## src/rtl/alu_cmd_sequencer_pkg.sv

```systemverilog
// Shared ALU op encoding and sequencer state encoding used by the
// command sequencer and its neighbours in the parent.
package alu_cmd_sequencer_pkg;

  localparam logic [4:0] A_NOP    = 5'h00;
  localparam logic [4:0] A_ADD    = 5'h01;
  localparam logic [4:0] A_SUB    = 5'h02;
  localparam logic [4:0] A_AND    = 5'h03;
  localparam logic [4:0] A_OR     = 5'h04;
  localparam logic [4:0] A_XOR    = 5'h05;
  localparam logic [4:0] A_NOR    = 5'h06;
  localparam logic [4:0] A_MAX_OP = A_NOR;

  typedef enum logic [1:0] {
    IDLE  = 2'd0,
    ISSUE = 2'd1,
    DONE  = 2'd2
  } seq_state_t;

endpackage

```

## src/rtl/alu_cmd_sequencer.sv

```systemverilog
// Command sequencer: owns the accumulator and repeatedly issues acc = acc op data
// to an external combinational ALU, then returns the result over valid/ready.
module alu_cmd_sequencer
  import alu_cmd_sequencer_pkg::*;
#(
  parameter int DATA_W  = 32,
  parameter int CNT_W   = 8,
  parameter int ISSUE_W = 16
) (
  input  logic              clk,
  input  logic              rst,
  input  logic              cmd_valid,
  output logic              cmd_ready,
  input  logic              cmd_load,
  input  logic [4:0]        cmd_op,
  input  logic [DATA_W-1:0] cmd_data,
  input  logic [CNT_W-1:0]  cmd_cnt,
  output logic [DATA_W-1:0] alu_a,
  output logic [DATA_W-1:0] alu_b,
  output logic [4:0]        alu_op,
  input  logic [DATA_W-1:0] alu_res,
  output logic              rsp_valid,
  input  logic              rsp_ready,
  output logic [DATA_W-1:0] rsp_data,
  output logic              rsp_zero,
  output logic              rsp_err,
  output logic              busy,
  output logic [ISSUE_W-1:0] issue_count
);

  seq_state_t        state;
  logic [DATA_W-1:0] acc;
  logic [DATA_W-1:0] operand;
  logic [4:0]        op;
  logic [CNT_W-1:0]  remaining;
  logic              err;

  always_ff @(posedge clk or posedge rst) begin
    if (rst) begin
      state       <= IDLE;
      acc         <= '0;
      operand     <= '0;
      op          <= A_NOP;
      remaining   <= '0;
      err         <= 1'b0;
      issue_count <= '0;
    end else begin
      case (state)
        IDLE: begin
          if (cmd_valid) begin
            op        <= cmd_op;
            operand   <= cmd_data;
            remaining <= cmd_cnt;
            if (cmd_load) begin
              acc   <= cmd_data;
              err   <= 1'b0;
              state <= DONE;
            end else if (cmd_op > A_MAX_OP) begin
              err   <= 1'b1;
              state <= DONE;
            end else if (cmd_cnt == '0) begin
              err   <= 1'b0;
              state <= DONE;
            end else begin
              err   <= 1'b0;
              state <= ISSUE;
            end
          end
        end
        ISSUE: begin
          acc         <= alu_res;
          remaining   <= remaining - 1'b1;
          issue_count <= issue_count + 1'b1;
          if (remaining == CNT_W'(1)) state <= DONE;
        end
        DONE: begin
          if (rsp_ready) state <= IDLE;
        end
        default: state <= IDLE;
      endcase
    end
  end

  // Outputs decode only registered state, so they follow an async reset immediately
  // and the ALU sees A_NOP with zero operands whenever nothing is being issued.
  assign cmd_ready = (state == IDLE);
  assign busy      = (state != IDLE);
  assign alu_a     = (state == ISSUE) ? acc     : '0;
  assign alu_b     = (state == ISSUE) ? operand : '0;
  assign alu_op    = (state == ISSUE) ? op      : A_NOP;
  assign rsp_valid = (state == DONE);
  assign rsp_data  = (state == DONE) ? acc : '0;
  assign rsp_zero  = (state == DONE) && (acc == '0);
  assign rsp_err   = (state == DONE) && err;

endmodule
```

## config.mk

```make
export PLATFORM = ihp-sg13g2
export DESIGN_NAME = alu_cmd_sequencer
export DESIGN_NICKNAME = d
export VERILOG_FILES = /design/src/rtl/alu_cmd_sequencer_pkg.sv /design/src/rtl/alu_cmd_sequencer.sv
export SDC_FILE = /design/constraint.sdc
export NUM_CORES = 1
export LEC_CHECK = 0
export ABC_CLOCK_PERIOD_IN_PS = 2440
export BUFFER_PORTS_ARGS = -buffer_cell sg13g2_buf_2
export CAP_MARGIN = 0
export CORE_MARGIN = 24
export CORE_UTILIZATION = 50
export CTS_CLUSTER_DIAMETER = 200
export CTS_CLUSTER_SIZE = 5
export DETAILED_ROUTE_END_ITERATION = 8
export GPL_ROUTABILITY_DRIVEN = 0
export GPL_TIMING_DRIVEN = 0
export PLACE_DENSITY = 0.81
export SETUP_SLACK_MARGIN = 0.5
export SYNTH_ARGS = -nofsm -noshare
export SYNTH_HDL_FRONTEND = slang
export SYNTH_SLANG_ARGS = --single-unit
```

## constraint.sdc

```tcl
create_clock -name clk -period 2.44 [get_ports clk]
set_clock_uncertainty 0.1 [all_clocks]
set_input_delay 0.244 -clock clk [delete_from_list [all_inputs] [get_ports clk]]
set_output_delay 0.244 -clock clk [all_outputs]
set_load 0.01 [all_outputs]
```

# Yosys cells after proc, flatten, opt, wreduce, memory -nomap -nowiden
# Index checks and enable logic that the tools add are counted.
classes:
  n_reduce_logical: 11
  mux: 18
  n_eq_ne: 7
  n_addsub: 2
  n_lt_le_gt_ge: 1
op_table:
  columns: ["operator", "count"]
  rows:
  - ["$mux 32", 5]
  - ["$pmux 32 s2", 1]
  - ["$logic_not 32->1", 1]
  - ["$add 16x1->16 const B", 1]
  - ["$pmux 8 s2", 1]
  - ["$mux 2", 6]
  - ["$eq 8x1->1 const B", 1]
  - ["$logic_not 8->1", 1]
  - ["$mux 8", 1]
  - ["$sub 8x1->8 const B", 1]
  - ["$pmux 2 s3", 1]
  - ["$reduce_and 3->1", 2]
  - ["$gt 5x3->1 const B", 1]
  - ["$mux 5", 1]
  - ["$ne 2x1->1 const B", 2]
  - ["$ne 2x2->1 const B", 2]
  - ["$reduce_and 2->1", 2]
  - ["$reduce_bool 2->1", 2]
  - ["$eq 2x1->1 const B", 1]
  - ["$eq 2x2->1 const B", 1]
  - ["$logic_and 1x1->1", 2]
  - ["$logic_not 2->1", 1]
  - ["$mux 1", 2]
word_totals:
  wordCells: 46
  output_inout_bits: 122
  in_bits: 82
  ff_bits: 96

# Depth between registers and ports, before layout
# Gate-level depths: netlist of the first run.
logic_depth:
  ltp_word: 6
  mapped_depth: 8
  mapped_depth_nobuf: 6

# Least setup slack after synthesis of the first run
# OpenSTA, ideal clock, no wires.
synth_path:
  path_kind: "reg-to-output"
  startpoint: "register state[0]"
  endpoint: "output alu_a[10]"
  t_required_ns: 2.096
  stages_incl_launch_ff: 7
  arrival_ns: 0.840
  path_slack_ns: 1.256
  path_buffers: 4
  path_cell_list: "dfrbpq_1 buf_8 nor2b_1 buf_2 buf_2 buf_1 and2_1"
synth_via:
  elab_chain_cells: 2
synth_lines:
  columns: ["item", "line_no", "source"]
  rows:
  - ["from (decl)", "alu_cmd_sequencer.sv:31", "seq_state_t state;"]
  - ["from (signal assigned)", "alu_cmd_sequencer.sv:40", "state <= IDLE;"]
  - ["from (signal assigned)", "alu_cmd_sequencer.sv:57", "state <= DONE;"]
  - ["from (signal assigned)", "alu_cmd_sequencer.sv:60", "state <= DONE;"]
  - ["$eq 2x1->1", "alu_cmd_sequencer.sv:88", "assign alu_a = (state == ISSUE) ? acc : '0;"]
  - ["$mux 32", "alu_cmd_sequencer.sv:88", null]
  - ["to (decl)", "alu_cmd_sequencer.sv:18", "output logic [DATA_W-1:0] alu_a,"]
# No other way between the ends.

# Worst setup path after layout of the first run
layout_path:
  startpoint: "register state[0]"
  endpoint: "output alu_b[14]"
layout_via:
  elab_chain_cells: 2
layout_lines:
  columns: ["item", "line_no", "source"]
  rows:
  - ["$eq 2x1->1", "alu_cmd_sequencer.sv:89", "assign alu_b = (state == ISSUE) ? operand : '0;"]
  - ["$mux 32", "alu_cmd_sequencer.sv:89", null]
  - ["to (decl)", "alu_cmd_sequencer.sv:19", "output logic [DATA_W-1:0] alu_b,"]
# No other way between the ends.

==> results of run 1 <==
worst max path at each step:
| stage | start | cells after the start | slack (ns) | to |
|---|---|---|---|---|
| 2_1_floorplan | rst | 1 | 1.05 | acc[0] |
| 3_3_place_gp | rst | 2 | 0.65 | operand[29] |
| 3_5_place_dp | state[0] | 10 | 0.44 | alu_b[25] |
| 4_1_cts | state[0] | 10 | 0.51 | alu_b[31] |
| 5_1_grt | state[0] | 10 | 0.50 | alu_b[11] |
| 6_report | state[0] | 10 | 0.61 | alu_b[14] |
power by group through the flow:
stage	sequential [uW]	combinational (uW)	clock (uW)
global placement	3400	1720	0
finish	3400	1920	870
detailed placement	3410	1850	0
floorplan	3290	1180	0
global route	3470	2090	938
CTS	3400	1890	880
cell type report:
type / count / area [um^2] / share of cell area (%)
sequential: 96 / 4700 / 37.8
multi-input combinational: 331 / 4120 / 33.1
timing repair buffer: 281 / 2820 / 22.6
buffer: 34 / 348 / 2.80
inverter: 9 / 54.4 / 0.438
clock buffer: 17 / 392 / 3.15
registers in the layout, summed over array words and instances (netlist names):
name and flops:
acc 32, operand 32, issue_count 16, remaining 8, op 5, state 2
err 1
stage by stage:
stage                     util (%)  power (uW)
after floorplan                  -        4470
after global routing          69.4        6490
after global placement        61.6        5110
after CTS                     67.2        6170
after detailed placement      63.3        5260
final                         69.4        6190
worst max-delay path: stages (launching register included):
cell and delay (ns):
dfrbpq_2 0.19, buf_8 0.07, buf_4 0.11, nor2b_2 0.12
buf_8 0.08, buf_4 0.10, buf_8 0.09, buf_2 0.09
buf_4 0.12, and2_1 0.09, buf_2 0.10
timing repair:
action | in CTS | in global routing
endpoints found under the setup margin | 75 | 78
hold endpoints to repair | 14 | 20
setup buffers | 0 | 3
hold buffers | 14 | 20
gates cloned | 0 | 0
resized for setup | 22 | 10
cells in the mapped netlist:
library cell	number	area (um^2)
nor2b_1	5	45.4
nand3_1	8	72.6
nor3_1	9	81.6
a221oi_1	4	58.1
dfrbpq_1	96	4700
buf_1	16	116
nand4_1	4	43.5
mux2_1	104	1890
buf_4	2	29.0
and4_1	1	14.5
o21ai_1	9	81.6
nand2_1	17	123
inv_2	2	14.5
xnor2_1	15	218
or3_1	1	12.7
nor4_1	12	131
nand2b_2	1	14.5
and3_1	3	38.1
a21oi_1	6	54.4
xor2_1	2	29.0
nand2b_1	4	36.3
nor4_2	1	21.8
nor2_1	8	58.1
and2_1	104	943
or4_1	1	14.5
a22oi_1	4	43.4
buf_2	14	127
or2_1	2	18.1
buf_8	2	47.2
nand2_2	1	10.9
a21o_1	5	63.5
inv_1	7	38.1
cell families (layout without fill, tap and decap cells):
kind of cell | after synthesis | in the layout | synth area share [%]
AO/OA/AOI/OAI | 28 | 28 | 3.28
flip-flops | 96 | 96 | 51.2
buffers and inverters | 43 | 341 | 4.05
AND/OR/NAND/NOR | 182 | 182 | 18.3
XOR/XNOR | 17 | 17 | 2.69
multiplexers | 104 | 104 | 20.5
metal layers:
layer	GRT usage (%)	vias to the layer above	part of all wire (%)
Metal3	14.9	132	43
Metal5	0	-	0.27
Metal2	24.7	2148	54
Metal1	-	2279	-
Metal4	0	7	3.2
==> impl_metrics.json, run 1 <==
{
  "design_area_um2": 12400,
  "netSwitchingPower_uw": 1560,
  "grt_pass1_wl_um": 35800,
  "pre_cts_ws_ns": 0.438,
  "num_vias": 4566,
  "hp-start": "cmd_data[20]",
  "critPathLaunchType": "register",
  "critPathRequiredTime_ns": 2.10,
  "cts_tree": "done",
  "antenna_cells": 0,
  "min_period_over_period_pct": 74.9,
  "dr.first_iter.drc_count": 255,
  "wl_per_cell_um": 32.7,
  "switching_share_pct": 25.3,
  "die_y_um": 184,
  "arrival_ns": 1.48,
  "period_minus_slack_ns": 1.83,
  "fin_cells": 768,
  "yosysSeqAreaShare_pct": 51.2,
  "clock_path_buffers": 2,
  "pwr-share-clk_pct": 14.1,
  "hold_end": "operand[20]",
  "fmax_mhz": 547,
  "critPathMaxFanout": 8,
  "endpoint_kind": "primary output",
  "most-common-layout-cells": "buf_2, mux2_1, and2_1",
  "path_class": "register to primary output",
  "route.detailed.drc": 0,
  "place_inst": 714,
  "final_common_cell": "buf_2",
  "antenna_found_initial": 0,
  "r2r-start": "state[0]",
  "power.density_nw_per_um2": 498,
  "setup_slack_ns": 0.611,
  "drv_fanout": 1,
  "hold_slack_ns": 0.0172,
  "r2r_slack_ns": 0.68,
  "port_buffers": 202,
  "grt_pass1_vias": 4720,
  "post_dp_cell_area_um2": 11300,
  "r2r-end": "op[0]",
  "num_io_pins": 204,
  "syn_to_final_growth_pct": 35.3,
  "vdd_ir_drop_max_uv": 4860,
  "wl_metal4_um": 815,
  "final-max-slew-violation-count": 0,
  "dieArea_um2": 33700,
  "final_antenna_net_count": 0,
  "synth_seq_cells": 96,
  "core_area_um2": 17900,
  "p_seq_share_pct": 54.9,
  "tns_ns": 0,
  "clkTransAtPathRegs_ns": 0.04,
  "dp_hpwl_um": 20300,
  "grt.overflow.total": 0,
  "route.final.wire_length_um": 25100,
  "p_leak_uw": 0.451,
  "drive_gt1_share_pct": 33.9,
  "r2r_cells": 11,
  "die_x_um": 184,
  "setup_viol": 0,
  "rows": 35,
  "timing.slew.headroom_pct": 86.5,
  "clock-sinks": 96,
  "violations": "fanout limit",
  "clk_latency_ns": 0.33,
  "grt_max_degree": 17,
  "cts-root-buf": "buf_4",
  "cts_max_level": 4,
  "fill_cells": 800,
  "syn_avg_cell_area_um2": 19.6,
  "syn-num-nets": 552,
  "intPower_uw": 4630,
  "yosysWarnings": 1,
  "p_comb_share_pct": 31.0,
  "hold_depth": 2,
  "drv_cap": 0,
  "grt_usage_pct": 9.63,
  "cts_buffers": 17,
  "taps": 0,
  "yosys.cell_types.count": 32,
  "rsz0062_at_grt": "false",
  "synthCells": 470,
  "start_util_pct": 51.3,
  "hold_class": "input port to register",
  "nets": 852,
  "synthesis.area_um2": 9190,
  "status": "finished, violations left",
  "max_slew.worst_pin.slew_ns": 0.338,
  "wl_metal2_um": 13500,
  "drtPass1Iterations": 5,
  "hold_viol": 0,
  "vias_per_cell": 5.95,
  "wl_metal3_um": 10700
}
Power figures use the tool's default switching activity.
==> run 2: changes to the inputs <==
- ABC_CLOCK_PERIOD_IN_PS: 2440 -> 1500
- CORE_UTILIZATION: 50 -> 46
- PLACE_DENSITY: 0.81 -> 0.78
- clock period: 2.44 -> 1.5 ns (I/O delays scaled with it)
==> impl_metrics.json, run 2 (synthesis results as in run 1) <==
{
  "antenna_cells": 0,
  "cp_slowest_cell": "dfrbpq_2",
  "place_inst": 714,
  "min_period_over_period_pct": 105,
  "grt_use_metal4_pct": 0.789,
  "timing.critical_path.mode_cell": "buf_8",
  "grtUsagemetal3_pct": 15.2,
  "power.density_nw_per_um2": 838,
  "status": "finished, violations left",
  "critPathRequiredTime_ns": 1.25,
  "cp_cell_sequence": "buf_8, buf_16, buf_4, buf_8, nor2_2, buf_8, buf_8, buf_16, buf_16, and2_1, buf_2",
  "drtPass1Iterations": 4,
  "dp_hpwl_um": 20600,
  "p_leak_uw": 0.450,
  "drive_gt1_share_pct": 41.3,
  "post_dp_cell_area_um2": 11500,
  "cp.buffers_inverters": 9,
  "pre_cts_ws_ns": -0.412,
  "route.final.wire_length_um": 28500,
  "taps": 0,
  "period_minus_slack_ns": 1.57,
  "hold_viol": 0,
  "p_comb_share_pct": 37.9,
  "nets": 917,
  "cts-root-buf": "buf_8",
  "clkTransAtPathRegs_ns": 0.03,
  "arrival_ns": 1.32,
  "path_delay_family": "buffers and inverters",
  "antenna_found_initial": 0,
  "pwr-share-clk_pct": 18.4,
  "top_regs": "acc (32), operand (32), issue_count (16)",
  "wl_metal3_um": 11900,
  "cts_buffers": 17,
  "wl_per_cell_um": 34.2,
  "max_stage_delay_ns": 0.18,
  "critPathMaxFanout": 8,
  "clock-sinks": 96,
  "cts_tree": "done",
  "final_antenna_net_count": 0,
  "num_vias": 4875,
  "dr.first_iter.drc_count": 316,
  "grt_usage_pct": 10.1,
  "max_slew.worst_pin.slew_ns": 0.277,
  "die_x_um": 189,
  "die_y_um": 189,
  "rows": 36,
  "path_class": "register to primary output",
  "cts_max_level": 4,
  "drv_fanout": 1,
  "hold_class": "input port to register",
  "port_buffers": 202,
  "grt_use_metal2_pct": 25.5,
  "num_io_pins": 204,
  "clock_path_buffers": 2,
  "grt_max_degree": 17,
  "design_area_um2": 15200,
  "fmax_mhz": 637,
  "final-max-slew-violation-count": 0,
  "endpoint_kind": "primary output",
  "final_common_cell": "buf_2",
  "dieArea_um2": 35900,
  "vdd_ir_drop_max_uv": 13400,
  "intPower_uw": 9640,
  "syn_to_final_growth_pct": 65.7,
  "clk_latency_ns": 0.30,
  "p_seq_share_pct": 43.8,
  "wl_metal2_um": 15500,
  "fin_cells": 833,
  "setup_slack_ns": -0.0701,
  "critPathLaunchType": "register",
  "vias_per_cell": 5.85,
  "grt_pass1_vias": 5147,
  "core_area_um2": 19200,
  "gr-max-usage-layer": "Metal2",
  "fill_cells": 666,
  "tns_ns": -1.67,
  "start_util_pct": 47.9,
  "grt_pass1_wl_um": 40000,
  "netSwitchingPower_uw": 3120,
  "route.detailed.drc": 0,
  "switching_share_pct": 24.4,
  "timing.slew.headroom_pct": 88.9,
  "rsz0062_at_grt": "true",
  "violations": "fanout limit, setup timing",
  "most-common-layout-cells": "buf_2, mux2_1, and2_1",
  "drv_cap": 0,
  "grt.overflow.total": 0,
  "utilization_pct": 79.3,
  "setup_viol": 71,
  "wl_metal4_um": 1130
}
-- run 2: through the flow --
step	total power (uW)	hold slack, ns
2_1_floorplan	7420	0.175
3_3_place_gp	8480	0.172
3_5_place_dp	8710	0.178
4_1_cts	12300	0.00707
5_1_grt	13200	0.00939
6_report	12800	0.0307
-- run 2: final timing paths --
| kind | cells past startpoint | endpoint | slack (ns) | from |
|---|---|---|---|---|
| hold reg to reg | 1 | issue_count[15] | 0.19 | issue_count[15] |
| setup / recovery | 11 | rsp_data[7] | -0.07 | state[0] |
| setup reg to reg | 15 | operand[3] | 0 | state[0] |
| hold / removal | 3 | acc[21] | 0.03 | alu_res[21] |
| max in group asynchronous | 6 | operand[0] | 0.55 | rst |
| min in group asynchronous | 3 | operand[7] | 0.14 | rst |
-- run 2: final cells by class --
| type | count | area [um^2] | share of cell area, % |
|---|---|---|---|
| clock buffers | 17 | 749 | 4.92 |
| repair buffers | 346 | 4460 | 29.3 |
| flip-flops and latches | 96 | 4710 | 30.9 |
| plain buffers | 34 | 1010 | 6.66 |
| inverters | 9 | 74.4 | 0.489 |
| multi-input cells | 331 | 4220 | 27.7 |
-- run 2: timing repair --
item | 4_1_cts | 5_1_grt
pin swaps | 17 | 14
gates resized for setup | 160 | 40
endpoints found under the hold margin | 41 | 0
setup buffers | 41 | 21
endpoints found under the setup margin | 209 | 202
hold buffers | 40 | 0
-- run 2: power groups by stage --
| stage | clock (uW) | combinational [uW] | sequential, uW |
|---|---|---|---|
| 2_1_floorplan | 0 | 2060 | 5360 |
| 3_3_place_gp | 0 | 2960 | 5530 |
| 3_5_place_dp | 0 | 3160 | 5560 |
| 4_1_cts | 2370 | 4400 | 5540 |
| 5_1_grt | 2450 | 5080 | 5680 |
| 6_report | 2350 | 4830 | 5580 |
-- run 2: layer usage --
layer	part of all wire, %	vias to the layer above
Metal1	-	2423
Metal2	54	2338
Metal3	42	114
Metal4	4.0	0
Metal5	0	-
-- run 2: worst register-to-register path: cells and delay by family, from the launching register on --
family / cells / stage delay, ns
buffers and inverters: 12 / 0.84
DFF: 1 / 0.18
muxes: 1 / 0.13
and+or+nand+nor: 2 / 0.12
